**config.mk**
```make
export PLATFORM = asap7
export DESIGN_NAME = nibble_serial_add_ctrl
export DESIGN_NICKNAME = d
export VERILOG_FILES = /design/src/rtl/nibble_serial_add_ctrl_pkg.sv /design/src/rtl/nibble_serial_add_ctrl_nibble_add4.sv /design/src/rtl/nibble_serial_add_ctrl.sv
export SDC_FILE = /design/constraint.sdc
export NUM_CORES = 1
export LEC_CHECK = 0
export ABC_AREA = 0
export ABC_CLOCK_PERIOD_IN_PS = 232
export BUFFER_PORTS_ARGS = -buffer_cell BUFx2_ASAP7_75t_R
export CAP_MARGIN = 15
export CORE_MARGIN = 1
export CORE_UTILIZATION = 50
export CORNER = BC
export CTS_CLUSTER_DIAMETER = 8
export DETAILED_ROUTE_END_ITERATION = 16
export PLACE_DENSITY = 0.74
export SETUP_SLACK_MARGIN = 5.0
export SLEW_MARGIN = 30
export SYNTH_ARGS = -nofsm -noshare
export SYNTH_HDL_FRONTEND = slang
export SYNTH_HIERARCHICAL = 1
export SYNTH_MINIMUM_KEEP_SIZE = 0
export SYNTH_SLANG_ARGS = --single-unit
```
**constraint.sdc**
```tcl
# times in ps, capacitances in fF
create_clock -name clk -period 232 [get_ports clk]
set_input_delay 23.2 -clock clk [delete_from_list [all_inputs] [get_ports clk]]
set_output_delay 23.2 -clock clk [all_outputs]
set_load 0.5 [all_outputs]
```
**src/rtl/nibble_serial_add_ctrl_pkg.sv**
```systemverilog
// rtl/nibble_serial_add_ctrl_pkg.sv - shared state encodings and nibble width for the serial adder
package nibble_serial_add_ctrl_pkg;

  localparam int NIBBLE_W = 4;

  typedef enum logic [1:0] {
    ST_IDLE = 2'd0,
    ST_RUN  = 2'd1,
    ST_DONE = 2'd2
  } state_e;

endpackage

```
**src/rtl/nibble_serial_add_ctrl_nibble_add4.sv**
```systemverilog
// rtl/nibble_serial_add_ctrl_nibble_add4.sv - combinational 4-bit adder with carry in/out
module nibble_add4
  import nibble_serial_add_ctrl_pkg::*;
(
  input  logic [NIBBLE_W-1:0] x,
  input  logic [NIBBLE_W-1:0] y,
  input  logic                cin,
  output logic [NIBBLE_W-1:0] s,
  output logic                cout
);

  assign {cout, s} = (NIBBLE_W+1)'(x) + (NIBBLE_W+1)'(y) + (NIBBLE_W+1)'(cin);

endmodule

```
**src/rtl/nibble_serial_add_ctrl.sv**
```systemverilog
// rtl/nibble_serial_add_ctrl.sv - add/subtract sequencer sharing one nibble adder, LSB nibble first
module nibble_serial_add_ctrl
  import nibble_serial_add_ctrl_pkg::*;
#(
  parameter int WIDTH = 16
) (
  input  logic             clk,
  input  logic             rst,
  input  logic             start,
  input  logic             op_sub,
  input  logic [WIDTH-1:0] a,
  input  logic [WIDTH-1:0] b,
  output logic             ready,
  output logic             busy,
  output logic             done,
  output logic [WIDTH-1:0] result,
  output logic             cout,
  output logic             overflow
);

  localparam int NIBBLES = WIDTH / NIBBLE_W;
  localparam int CNT_W   = $clog2(NIBBLES) + 1;
  localparam logic [CNT_W-1:0] LAST_CNT = CNT_W'(NIBBLES - 1);

  state_e           state_q, state_d;
  logic [WIDTH-1:0] opa_q, opa_d;
  logic [WIDTH-1:0] opb_q, opb_d;
  logic [WIDTH-1:0] result_q, result_d;
  logic [CNT_W-1:0] cnt_q, cnt_d;
  logic             carry_q, carry_d;
  logic             sa_q, sa_d;
  logic             sb_q, sb_d;
  logic             cout_q, cout_d;
  logic             ovf_q, ovf_d;

  logic [NIBBLE_W-1:0] nib_s;
  logic                nib_co;

  nibble_add4 u_add4 (
    .x    (opa_q[NIBBLE_W-1:0]),
    .y    (opb_q[NIBBLE_W-1:0]),
    .cin  (carry_q),
    .s    (nib_s),
    .cout (nib_co)
  );

  always_comb begin
    state_d  = state_q;
    opa_d    = opa_q;
    opb_d    = opb_q;
    result_d = result_q;
    cnt_d    = cnt_q;
    carry_d  = carry_q;
    sa_d     = sa_q;
    sb_d     = sb_q;
    cout_d   = cout_q;
    ovf_d    = ovf_q;
    case (state_q)
      ST_IDLE: begin
        if (start) begin
          // subtraction is a + ~b + 1: invert B here, the +1 rides in on the carry
          opa_d   = a;
          opb_d   = op_sub ? ~b : b;
          carry_d = op_sub;
          cnt_d   = '0;
          sa_d    = a[WIDTH-1];
          sb_d    = op_sub ? ~b[WIDTH-1] : b[WIDTH-1];
          state_d = ST_RUN;
        end
      end
      ST_RUN: begin
        opa_d    = opa_q >> NIBBLE_W;
        opb_d    = opb_q >> NIBBLE_W;
        result_d = (result_q >> NIBBLE_W) | (WIDTH'(nib_s) << (WIDTH - NIBBLE_W));
        carry_d  = nib_co;
        cnt_d    = cnt_q + CNT_W'(1);
        if (cnt_q == LAST_CNT) begin
          cout_d  = nib_co;
          ovf_d   = (sa_q == sb_q) && (nib_s[NIBBLE_W-1] != sa_q);
          state_d = ST_DONE;
        end
      end
      ST_DONE: state_d = ST_IDLE;
      default: state_d = ST_IDLE;
    endcase
  end

  always_ff @(posedge clk) begin
    if (rst) begin
      state_q  <= ST_IDLE;
      opa_q    <= '0;
      opb_q    <= '0;
      result_q <= '0;
      cnt_q    <= '0;
      carry_q  <= 1'b0;
      sa_q     <= 1'b0;
      sb_q     <= 1'b0;
      cout_q   <= 1'b0;
      ovf_q    <= 1'b0;
    end else begin
      state_q  <= state_d;
      opa_q    <= opa_d;
      opb_q    <= opb_d;
      result_q <= result_d;
      cnt_q    <= cnt_d;
      carry_q  <= carry_d;
      sa_q     <= sa_d;
      sb_q     <= sb_d;
      cout_q   <= cout_d;
      ovf_q    <= ovf_d;
    end
  end

  assign ready    = (state_q == ST_IDLE);
  assign busy     = (state_q == ST_RUN);
  assign done     = (state_q == ST_DONE);
  assign result   = result_q;
  assign cout     = cout_q;
  assign overflow = ovf_q;

endmodule

```
### Word-level counts from Yosys, hierarchy flattened

Cells that the tools add are included.

* equal/unequal tests: 7
* mux-type cells: 13
* reduce and logical (&&, ||, !) cells: 7
* $add $sub $neg: 3
* bitwise logic cells: 3

Operators by type and width (number)
* $pmux 16 s2: 2
* $mux 16: 3
* $not 16->16: 1
* $or 12x16->16: 1
* $reduce_and 2->1: 4
* $pmux 3 s2: 1
* $add 4x4->5: 1
* $add 5x1->5: 1
* $mux 2: 2
* $pmux 2 s2: 1
* $add 3x1->3 const B: 1
* $eq 3x2->1 const B: 1
* $mux 3: 1
* $eq 2x1->1 const B: 1
* $eq 2x2->1 const B: 1
* $logic_not 2->1: 1
* $mux 1: 2
* $ne 2x1->1 const B: 1
* $ne 2x2->1 const B: 1
* $pmux 1 s2: 1
* $reduce_bool 2->1: 1
* $eq 1x1->1: 1
* $logic_and 1x1->1: 1
* $ne 1x1->1: 1
* $not 1->1: 1

* input bits: 36
* word-level logic and storage cells: 43
* flip-flop bits (word level): 58

### Longest topological paths before layout

Gate-level depths: netlist of the first run.

* depth in word-level cells: 4
* depth in mapped cells: 9

### Modules after synthesis

Netlist of the first run, hierarchy kept.

Modules (own cells, without submodules)
* nibble_serial_add_ctrl: instances 1, area each 39.920 um^2, cells an instance 277
* nibble_add4: instances 1, area each 1.793 um^2, cells an instance 14

### Worst setup path after synthesis of the first run

OpenSTA, ideal clock, no wires.

* path kind: register to register
* start point: reg opa_q[0]
* end point: reg result_q[14], in the netlist result[14]
* slack: 19.1 ps
* data arrival time: 202.8 ps
* data required time: 221.9 ps
* stages on the path, launching flop included: 9
* period minus slack after synthesis: 212.9 ps
* cells stage by stage: DFFHQNx1 > INVx1 > FAx1 > INVx3 > FAx1 > XOR2x2 > XNOR2x2 > OR3x1 > OA211x2

* longest elaborated chain between the ends: 3

RTL lines
* start, declared: RTL line nibble_serial_add_ctrl.sv:26 `logic [WIDTH-1:0] opa_q, opa_d;`
* start signal, assigned: RTL line nibble_serial_add_ctrl.sv:102 `opa_q <= opa_d;`
* $add 4x4->5: RTL line nibble_serial_add_ctrl_nibble_add4.sv:12 `assign {cout, s} = (NIBBLE_W+1)'(x) + (NIBBLE_W+1)'(y) + (NIBBLE_W+1)'(cin);`
* $add 5x1->5: RTL line nibble_serial_add_ctrl_nibble_add4.sv:12
* named net nib_s[2]: RTL line nibble_serial_add_ctrl.sv:36 `logic [NIBBLE_W-1:0] nib_s;`
* $or 12x16->16: RTL line nibble_serial_add_ctrl.sv:74 `result_d = (result_q >> NIBBLE_W) | (WIDTH'(nib_s) << (WIDTH - NIBBLE_W));`
* end signal, assigned: RTL line nibble_serial_add_ctrl.sv:104 `result_q <= result_d;`
* end, declared: RTL line nibble_serial_add_ctrl.sv:28 `logic [WIDTH-1:0] result_q, result_d;`

The timed path passes the listed nets, and every way through them passes these cells.
A chain may end at the register's enable or synchronous reset.

### Worst setup path in the final report of the first run

Ends and elaborated chain as after synthesis.

==> results of run 1 <==
worst register-to-register path, delay by kind of cell (launching register included):
| family | cells | stage delay, ps |
|---|---|---|
| XOR/XNOR | 2 | 57 |
| AND/OR/NAND/NOR | 1 | 19 |
| flip-flops | 1 | 44 |
| adder cells (fa/ha/maj) | 2 | 49 |
| buffers and inverters | 2 | 23 |
| AO/OA/AOI/OAI | 1 | 25 |
power by group through the flow:
stage	sequential, W	combinational [W]	clock, W
2_1_floorplan	0.000439	0.000157	0
3_3_place_gp	0.000441	0.000184	0
3_5_place_dp	0.000441	0.000186	0
4_1_cts	0.000427	0.000191	0.000389
5_1_grt	0.000429	0.000199	0.000402
6_report	0.000427	0.000190	0.000388
registers in the layout (all words and copies together), names as in the netlist:
register  count
sb_q          1
overflow      1
sa_q          1
cnt_q         3
opa_q        16
opb_q        16
state_q       2
carry_q       1
result       16
cout          1
metal layers:
layer / wire length [µm] / vias to the layer above
M7: 0 / -
M6: 0 / 0
M5: 39 / 0
M4: 60 / 39
M3: 331 / 122
M2: 283 / 1537
M1: - / 1128
synthesized netlist by cell type (all sizes together):
cell type  instances  area, µm²
AND2               9      0.846
AND3               4      0.481
AND4               1      0.102
AO21              14       1.22
AO221             12       1.75
AO32               4      0.467
AOI21             12       1.40
AOI221            12       2.45
BUF               23       2.22
DFFHQN            58       16.9
FA                 2      0.408
INV               40       1.84
MAJ                4      0.525
NAND2             18       1.63
NOR2               7      0.671
NOR3               1      0.160
OA21              19       1.94
OA211             18       2.10
OAI21              1      0.117
OAI22              3      0.437
OR2                1     0.0875
OR3                7      0.612
OR4                1      0.117
XNOR2             18       2.90
XOR2               2      0.321
path summary, 6_finish.rpt:
path,endpoint,slack (ps),from
worst max-delay path,result[14],15,opa_q[0]
worst min-delay path,opa_q[12],3,a[12]
worst max register to register,result[14],15,opa_q[0]
worst min register to register,opb_q[5],36,opb_q[5]
area by class of cell:
class,instances,area share [%]
timing repair buffer,76,11.4
inverter,40,3.73
clock buffer,13,4.05
clock inverter,3,0.503
multi-input combinational,170,42.1
sequential,58,34.3
tap,66,3.90
cells by family after synthesis:
logic type | Yosys count | share of synthesized area, %
buffers and inverters | 63 | 9.72
adder cells (fa/ha/maj) | 6 | 2.24
flip-flops | 58 | 40.5
XOR/XNOR | 20 | 7.72
AND/OR/NAND/NOR | 49 | 11.3
AO/OA/AOI/OAI | 95 | 28.5
repair_timing:
item / in CTS / in global routing
hold buffers: 12 / 2
setup buffers: 0 / 0
endpoints found under the setup margin: 0 / 0
hold endpoints to repair: 12 / 2
stage by stage:
stage	total power (W)	area [µm²]
floorplan	0.000597	41.7
global placement	0.000625	46.0
detailed placement	0.000628	46.0
CTS	0.00101	49.1
global route	0.00103	49.3
finish	0.00100	49.3
==> results, run 1 <==
- The clock tree skew after final layout is 3.36 ps.
- Across all hold checks on the routed design, the worst slack comes to 2.84 ps.
- The site row count is 33.
- The kind of path behind the tightest hold check is in -> reg.
- The count of cell instances traversed by the critical path is 8.
- The register area share after synthesis is 40.5%.
- At the end of routability-driven placement, the weighted congestion stood at 0.541.
- The number of antenna diodes in the final layout is 0.
- The count of synthesis-stage warnings from yosys is 33.
- The switching component of the power is 0.000261 W.
- The antenna violation net count after detailed routing is 0.
- The total negative slack is 0 ps.
- The worst pin sits at a relative slew slack of 60.4%.
- At the worst endpoint, the required time is 277 ps.
- The width of the chip is 11.1 µm.
- The number of buffers added by the clock tree synthesis step is 9.
- The power density over the cells is 20400 nW/µm².
- The startpoint class of the critical path is a flip-flop.
- The share of power burned in registers is 42.5%.
- The routing usage on M2 is 15.7%.
- After clock tree synthesis, the clock-pin slew on the worst setup and hold paths is 24 ps.
- The cell seen most often among critical-path stages is FAx1_ASAP7_75t_R.
- The finished layout holds 426 standard cells, fillers aside.
- The clock drives 58 sinks.
- In the global route stage, M3 resource usage came out at 14.7%.
- In this run, the clock network consumes 38.6% of the power.
- In this run the static leakage power is 28.8 nW.
- The peak fanout along the critical path is 2.
- Summing all multi-input logic gate instances after layout gives 20.7 µm².
- The initial DRC count is 69.
- The first global-routing pass estimated 1210 µm of wire.
- At the later pin of the worst-skew pair, clock insertion delay measures 46 ps.
- The shortest clock period the worst path allows after layout is 217 ps.
- The combined buffer and inverter count along the critical path is 2.
- The total of max-cap violations is 0.
- The netlist area before placement is 41.7 µm².
- The slowest stage of the critical path is the DFFHQNx1_ASAP7_75t_R cell.
- In the final layout, flip-flops and latches occupy 16.9 µm².
- TritonCTS built the clock tree.
- The final layout contains routed wiring with a total length of 715 µm.
- The kind of cell with the highest combined delay along the critical path is XOR/XNOR gates.
- The post-synthesis to final-layout area growth is 18.2%.
- The cell total after placement is 396.
- The maximum number of pins on one net before global-route repair is 35.
- The share of final-layout standard cells stronger than drive strength 1 is 47.5%.
- Dividing the detail-routed via count by the number of cells gives 6.63.
- The worst setup path is captured at a flip-flop.
- The maximum vdd drop is 6.32 mV.
- Setup repair after global routing left no endpoint under its margin.
- The net count after synthesis is 329.
- The average instance in the mapped netlist occupies 0.143 µm².
- The worst slack at placement is 11.2 ps.
- After detailed routing, the average wire length per cell comes to 1.68 µm.
- The net count of the finished layout is 393.
- The critical path goes through INVx1 > FAx1 > INVx3 > FAx1 > XOR2x2 > XNOR2x2 > OR3x1 > OA211x2.
- The core region area is 80.8 µm².
- The count of filler cells inserted in the layout is 453.
- The global routing usage on M4 is 3.30%.
- The largest stage delay on the critical path is 44 ps.
- The H-tree generated during clock tree synthesis spans 3 levels.
- The final worst-path setup slack is 15.1 ps.
- The part of the total power dissipated in combinational logic is 18.9%.
- The final number of max-transition violations is 0.
- At the pin with the least slew margin, the transition time is 127 ps.
- The number of instances in the synthesized netlist is 291.
- Once detailed placement completed, the half-perimeter wirelength came to 515 µm.
- At the worst endpoint, the arrival time is 262 ps.
- Leaving out fill and tap cells, the most frequent cells in the layout are 79 x BUFx2_ASAP7_75t_R, 58 x DFFHQNx1_ASAP7_75t_R, 36 x INVx1_ASAP7_75t_R, 19 x OA21x2_ASAP7_75t_R, 18 x OA211x2_ASAP7_75t_R.
- The core occupancy in the finished layout is 61.0%.
- The final routed DRC violation total is 0.
- The global routing stage identified its most utilized layer as M2.
- The number of global-route vias before repair is 2854.
- Global routing consumed, over all layers together, 7.62% of the routing resources.
- Setup violations remaining at the end of the flow were counted as 0.
- The unique cell type count in the Yosys netlist is 37.
- The library cell used most frequently in the layout, excluding fill and tap cells, is BUFx2_ASAP7_75t_R.
- The highest clock rate is 4.61 GHz.
- The number of buffers on the longest clock path is 2.
- The area enclosed by the die boundary is 124 µm².
- In this run the count of I/O pins placed on the die edge is 57.
- The cell chosen for the clock root is BUFx2_ASAP7_75t_R.
- For the worst flop-to-flop path, the logic depth is 8.
- The classification of the worst setup path is reg -> reg.
- The flip-flop and latch count after synthesis is 58.
- The worst path uses 93.5% of the clock period.
- The flow ran to the end, and the final reports show no timing, DRC or antenna violations.
- The post-cts repair resize count is 0.
- The starting density of the core is 51.6%.
- The final hold violation count is 0.
- The count of buffers added on input and output ports is 56.
- The floorplan step set the die height to 11.1 µm.
- The number of vias in the routed layout is 2826.
- The internal cell power is 0.000744 W.
- Summed over all layers, the global routing overflow is 0.
- The total iterations of the first detailed-routing run is 4.
- The number of stages on the worst hold path is 3.
- In this run switching power makes up 26.0% of total power.
Power figures use the tool's default switching activity.
==> inputs of run 2 (changes only) <==
--- a/config.mk
+++ b/config.mk
@@ -10,11 +10,10 @@
 export BUFFER_PORTS_ARGS = -buffer_cell BUFx2_ASAP7_75t_R
 export CAP_MARGIN = 15
 export CORE_MARGIN = 1
-export CORE_UTILIZATION = 50
+export CORE_UTILIZATION = 23
 export CORNER = BC
 export CTS_CLUSTER_DIAMETER = 8
 export DETAILED_ROUTE_END_ITERATION = 16
-export PLACE_DENSITY = 0.74
 export SETUP_SLACK_MARGIN = 5.0
 export SLEW_MARGIN = 30
 export SYNTH_ARGS = -nofsm -noshare
==> results, run 2 (same netlist as run 1, synthesis figures left out) <==
- The run finished with clean final reports.
- The total negative slack is 0 ps (unchanged).
- The power density over the cells is 21400 nW/µm² (+5.1%).
- The total overflow reported by the global router is 0 (unchanged).
- The number of top-level design ports is 57 (unchanged).
- The first-pass GRT wire length is 1320 µm (+9.0%).
- The later-pin clock latency in the skew report came to 45 ps (about the same).
- The part of the total power dissipated in the clock network came to 42.9% (+4.3 points).
- The detailed placer's ending HPWL came to 604 µm (+17%).
- The placement-stage cell area is 47.1 µm² (+2.3%).
- The post-cts repair resize count is 0 (unchanged).
- The area enclosed by the die boundary is 239 µm² (+93%).
- The gate family responsible for the most delay along the worst path is XOR/XNOR gates.
- The maximum vdd drop came to 4.65 mV (-26%).
- The internal cell power is 0.000836 W (+12%).
- The number of H-tree branching levels is 3 (unchanged).
- The port buffer count was 56 (unchanged).
- The largest stage delay on the critical path was 41 ps (-3 ps).
- The final routed DRC violation total is 0 (unchanged).
- The initial DRC count is 88 (+28%).
- The via density per instance was 6.07 (-8.5%).
- The clock tree skew after final layout is 2.38 ps (-0.980 ps).
- The combined buffer and inverter count along the critical path came to 2 (unchanged).
- The number of clock sinks seen by CTS was 58 (unchanged).
- The number of global-route vias before repair is 2616 (-8.3%).
- TritonCTS built the clock tree.
- The post-layout net count was 392 (-0.25%).
- The routed wire length is 805 µm (+13%).
- Leaving out fill and tap cells, the most frequent cells in the layout are 68 x BUFx2_ASAP7_75t_R, 58 x DFFHQNx1_ASAP7_75t_R, 36 x INVx1_ASAP7_75t_R, 19 x OA21x2_ASAP7_75t_R, 18 x OA211x2_ASAP7_75t_R.
- The number of antenna cells inserted is 0 (unchanged).
- The cell area after layout is 50.7 µm² (+2.9%).
- The kind of path behind the tightest hold check is in -> reg.
- The number of stages on the worst hold path was 3 (unchanged).
- The part of the total power dissipated in combinational logic is 17.6% (-1.3 points).
- The net switching share of the total power is 23.0% (-3.0 points).
- The data arrival time at the worst-slack endpoint came to 258 ps (-4 ps).
- The final number of max-transition violations was 0 (unchanged).
- The most frequent standard cell in the layout excluding fill and tap cells is BUFx2_ASAP7_75t_R.
- The maximum number of pins on one net before global-route repair is 37 (+5.7%).
- The count of cell instances traversed by the critical path came to 8 (unchanged).
- The die extent in y is 15.5 µm (+39%).
- The overall routing resource usage is 4.28% (-3.3 points).
- The wire length on M4 is 72 µm (+20%).
- The worst slew margin relative to its limit came to 76.4% (+16 points).
- The detailed-route wire length per cell is 1.77 µm (+5.2%).
- Setup repair after global routing left no endpoint under its margin.
- The worst-case reg-to-reg path depth is 8 (unchanged).
- The clock transition at the registers of the reported paths was 15 ps (-9 ps).
- The antenna violation net count after detailed routing is 0 (unchanged).
- The cell leakage power was 29.4 nW (+2.2%).
- The share of final-layout standard cells stronger than drive strength 1 came to 47.2% (-0.29 points).
- The number of vias in the routed layout is 2767 (-2.1%).
- The total of max-cap violations is 0 (unchanged).
- The transition at the pin with the smallest max-transition slack was 75.5 ps (-51.4 ps).
- The post-CTS repair timing setup buffer count is 0 (unchanged).
- The number of buffers on the longest clock path came to 2 (unchanged).
- The width of the chip is 15.5 µm (+39%).
- The number of buffers added by the clock tree synthesis step came to 9 (unchanged).
- The count of hold buffers inserted by post-cts repair was 12 (unchanged).
- The count of filler cells inserted in the layout is 805 (+78%).
- The cell sitting at the root of the clock tree is a BUFx4_ASAP7_75t_R.
- The starting density of the core is 23.5% (-28 points).
- The endpoint required time on the critical path was 275 ps (-2 ps).
- The site row count is 49 (+48%).
- The count of endpoints failing setup in the final report is 0 (unchanged).
- The shortest clock period the worst path allows after layout is 215 ps (-2.19 ps).
- The final period utilization came to 92.5% (-0.94 points).
- The core region area was 177 µm² (+120%).
- The slowest stage of the critical path belongs to the cell DFFHQNx1_ASAP7_75t_R.
- The final hold violation count came to 0 (unchanged).
- The wire length on M3 is 346 µm (+4.5%).
- The share of power burned in registers is 39.5% (-3.0 points).
- The total iterations of the first detailed-routing run is 4 (unchanged).
- STA classifies the critical path startpoint as a flip-flop.
- The critical path in this run is classified as reg -> reg.
- The highest clock rate is 4.66 GHz (+1.0%).
- The signal on the critical path passes through INVx1 > FAx1 > INVx3 > FAx1 > XOR2x2 > XNOR2x2 > OR3x1 > OA211x2.
- The wire length on M2 came to 361 µm (+28%).
- From synthesis to final layout, the design area changed by 21.6%.
- The last weighted congestion value of the routability-driven placer is 0.548 (+1.3%).
- The peak fanout along the critical path is 2 (unchanged).
- The switching component of the power is 0.000250 W (-4.2%).
- The critical path endpoint category is a flip-flop.
- Among the stages of the critical path, the cell type that occurs most often is FAx1_ASAP7_75t_R.
## run 2: changes by cell type in the layout (fill, tap and decap cells not counted)
cell                before  now
BUFx12_ASAP7_75t_R       2    4
INVx3_ASAP7_75t_R        4    2
BUFx4_ASAP7_75t_R        0    9
BUFx2_ASAP7_75t_R       79   68
INVx5_ASAP7_75t_R        1    0
BUFx6f_ASAP7_75t_R       0    1
## run 2: cell type report
| cell class | count | area, µm² | share of cell area [%] |
|---|---|---|---|
| Multi-Input combinational cell | 170 | 20.7 | 40.9 |
| Sequential cell | 58 | 16.9 | 33.4 |
| Timing Repair Buffer | 75 | 5.63 | 11.1 |
| Tap cell | 98 | 2.86 | 5.64 |
| Clock buffer | 15 | 2.73 | 5.38 |
| Inverter | 40 | 1.84 | 3.62 |
## run 2: metrics by stage
stage | utilization, % | instances | total power (W) | setup slack (ps) | hold WS (ps)
floorplan | - | 291 | 0.000597 | 19.1 | 19.5
global placement | 26.6 | 429 | 0.000628 | 15.8 | 35.4
detailed placement | 26.6 | 429 | 0.000630 | 13.4 | 35.8
CTS | 28.6 | 456 | 0.00109 | 17.2 | 1.93
global route | 28.6 | 456 | 0.00112 | 11.3 | 1.04
finish | 28.6 | 456 | 0.00109 | 17.3 | 3.38
## run 2: per-layer routing
metal | part of all wire (%) | GRT usage (%) | up-vias
M7 | 0 | 0 | -
M6 | 0 | 0 | 0
M5 | 3.0 | 1.29 | 0
M4 | 8.9 | 2.46 | 24
M3 | 43 | 7.04 | 133
M2 | 45 | 10.4 | 1486
M1 | - | - | 1124
## run 2: tightest hold or removal path: stages
cell and delay, ps:
BUFx2_ASAP7_75t_R 11, AO32x1_ASAP7_75t_R 15, AND2x2_ASAP7_75t_R 13
## run 2: final timing paths
| kind | endpoint | slack (ps) | from |
|---|---|---|---|
| hold / removal | opa_q[12] | 3 | a[12] |
| hold reg to reg | opb_q[7] | 36 | opb_q[7] |
| setup reg to reg | result[14] | 17 | opa_q[0] |
| setup / recovery | result[14] | 17 | opa_q[0] |
## run 2: power by group through the flow
stage	Sequential, W	Combinational (W)	Clock (W)
after floorplan	0.000439	0.000157	0
after global placement	0.000441	0.000187	0
after detailed placement	0.000441	0.000188	0
after CTS	0.000429	0.000193	0.000470
after global routing	0.000431	0.000202	0.000482
final	0.000429	0.000192	0.000466
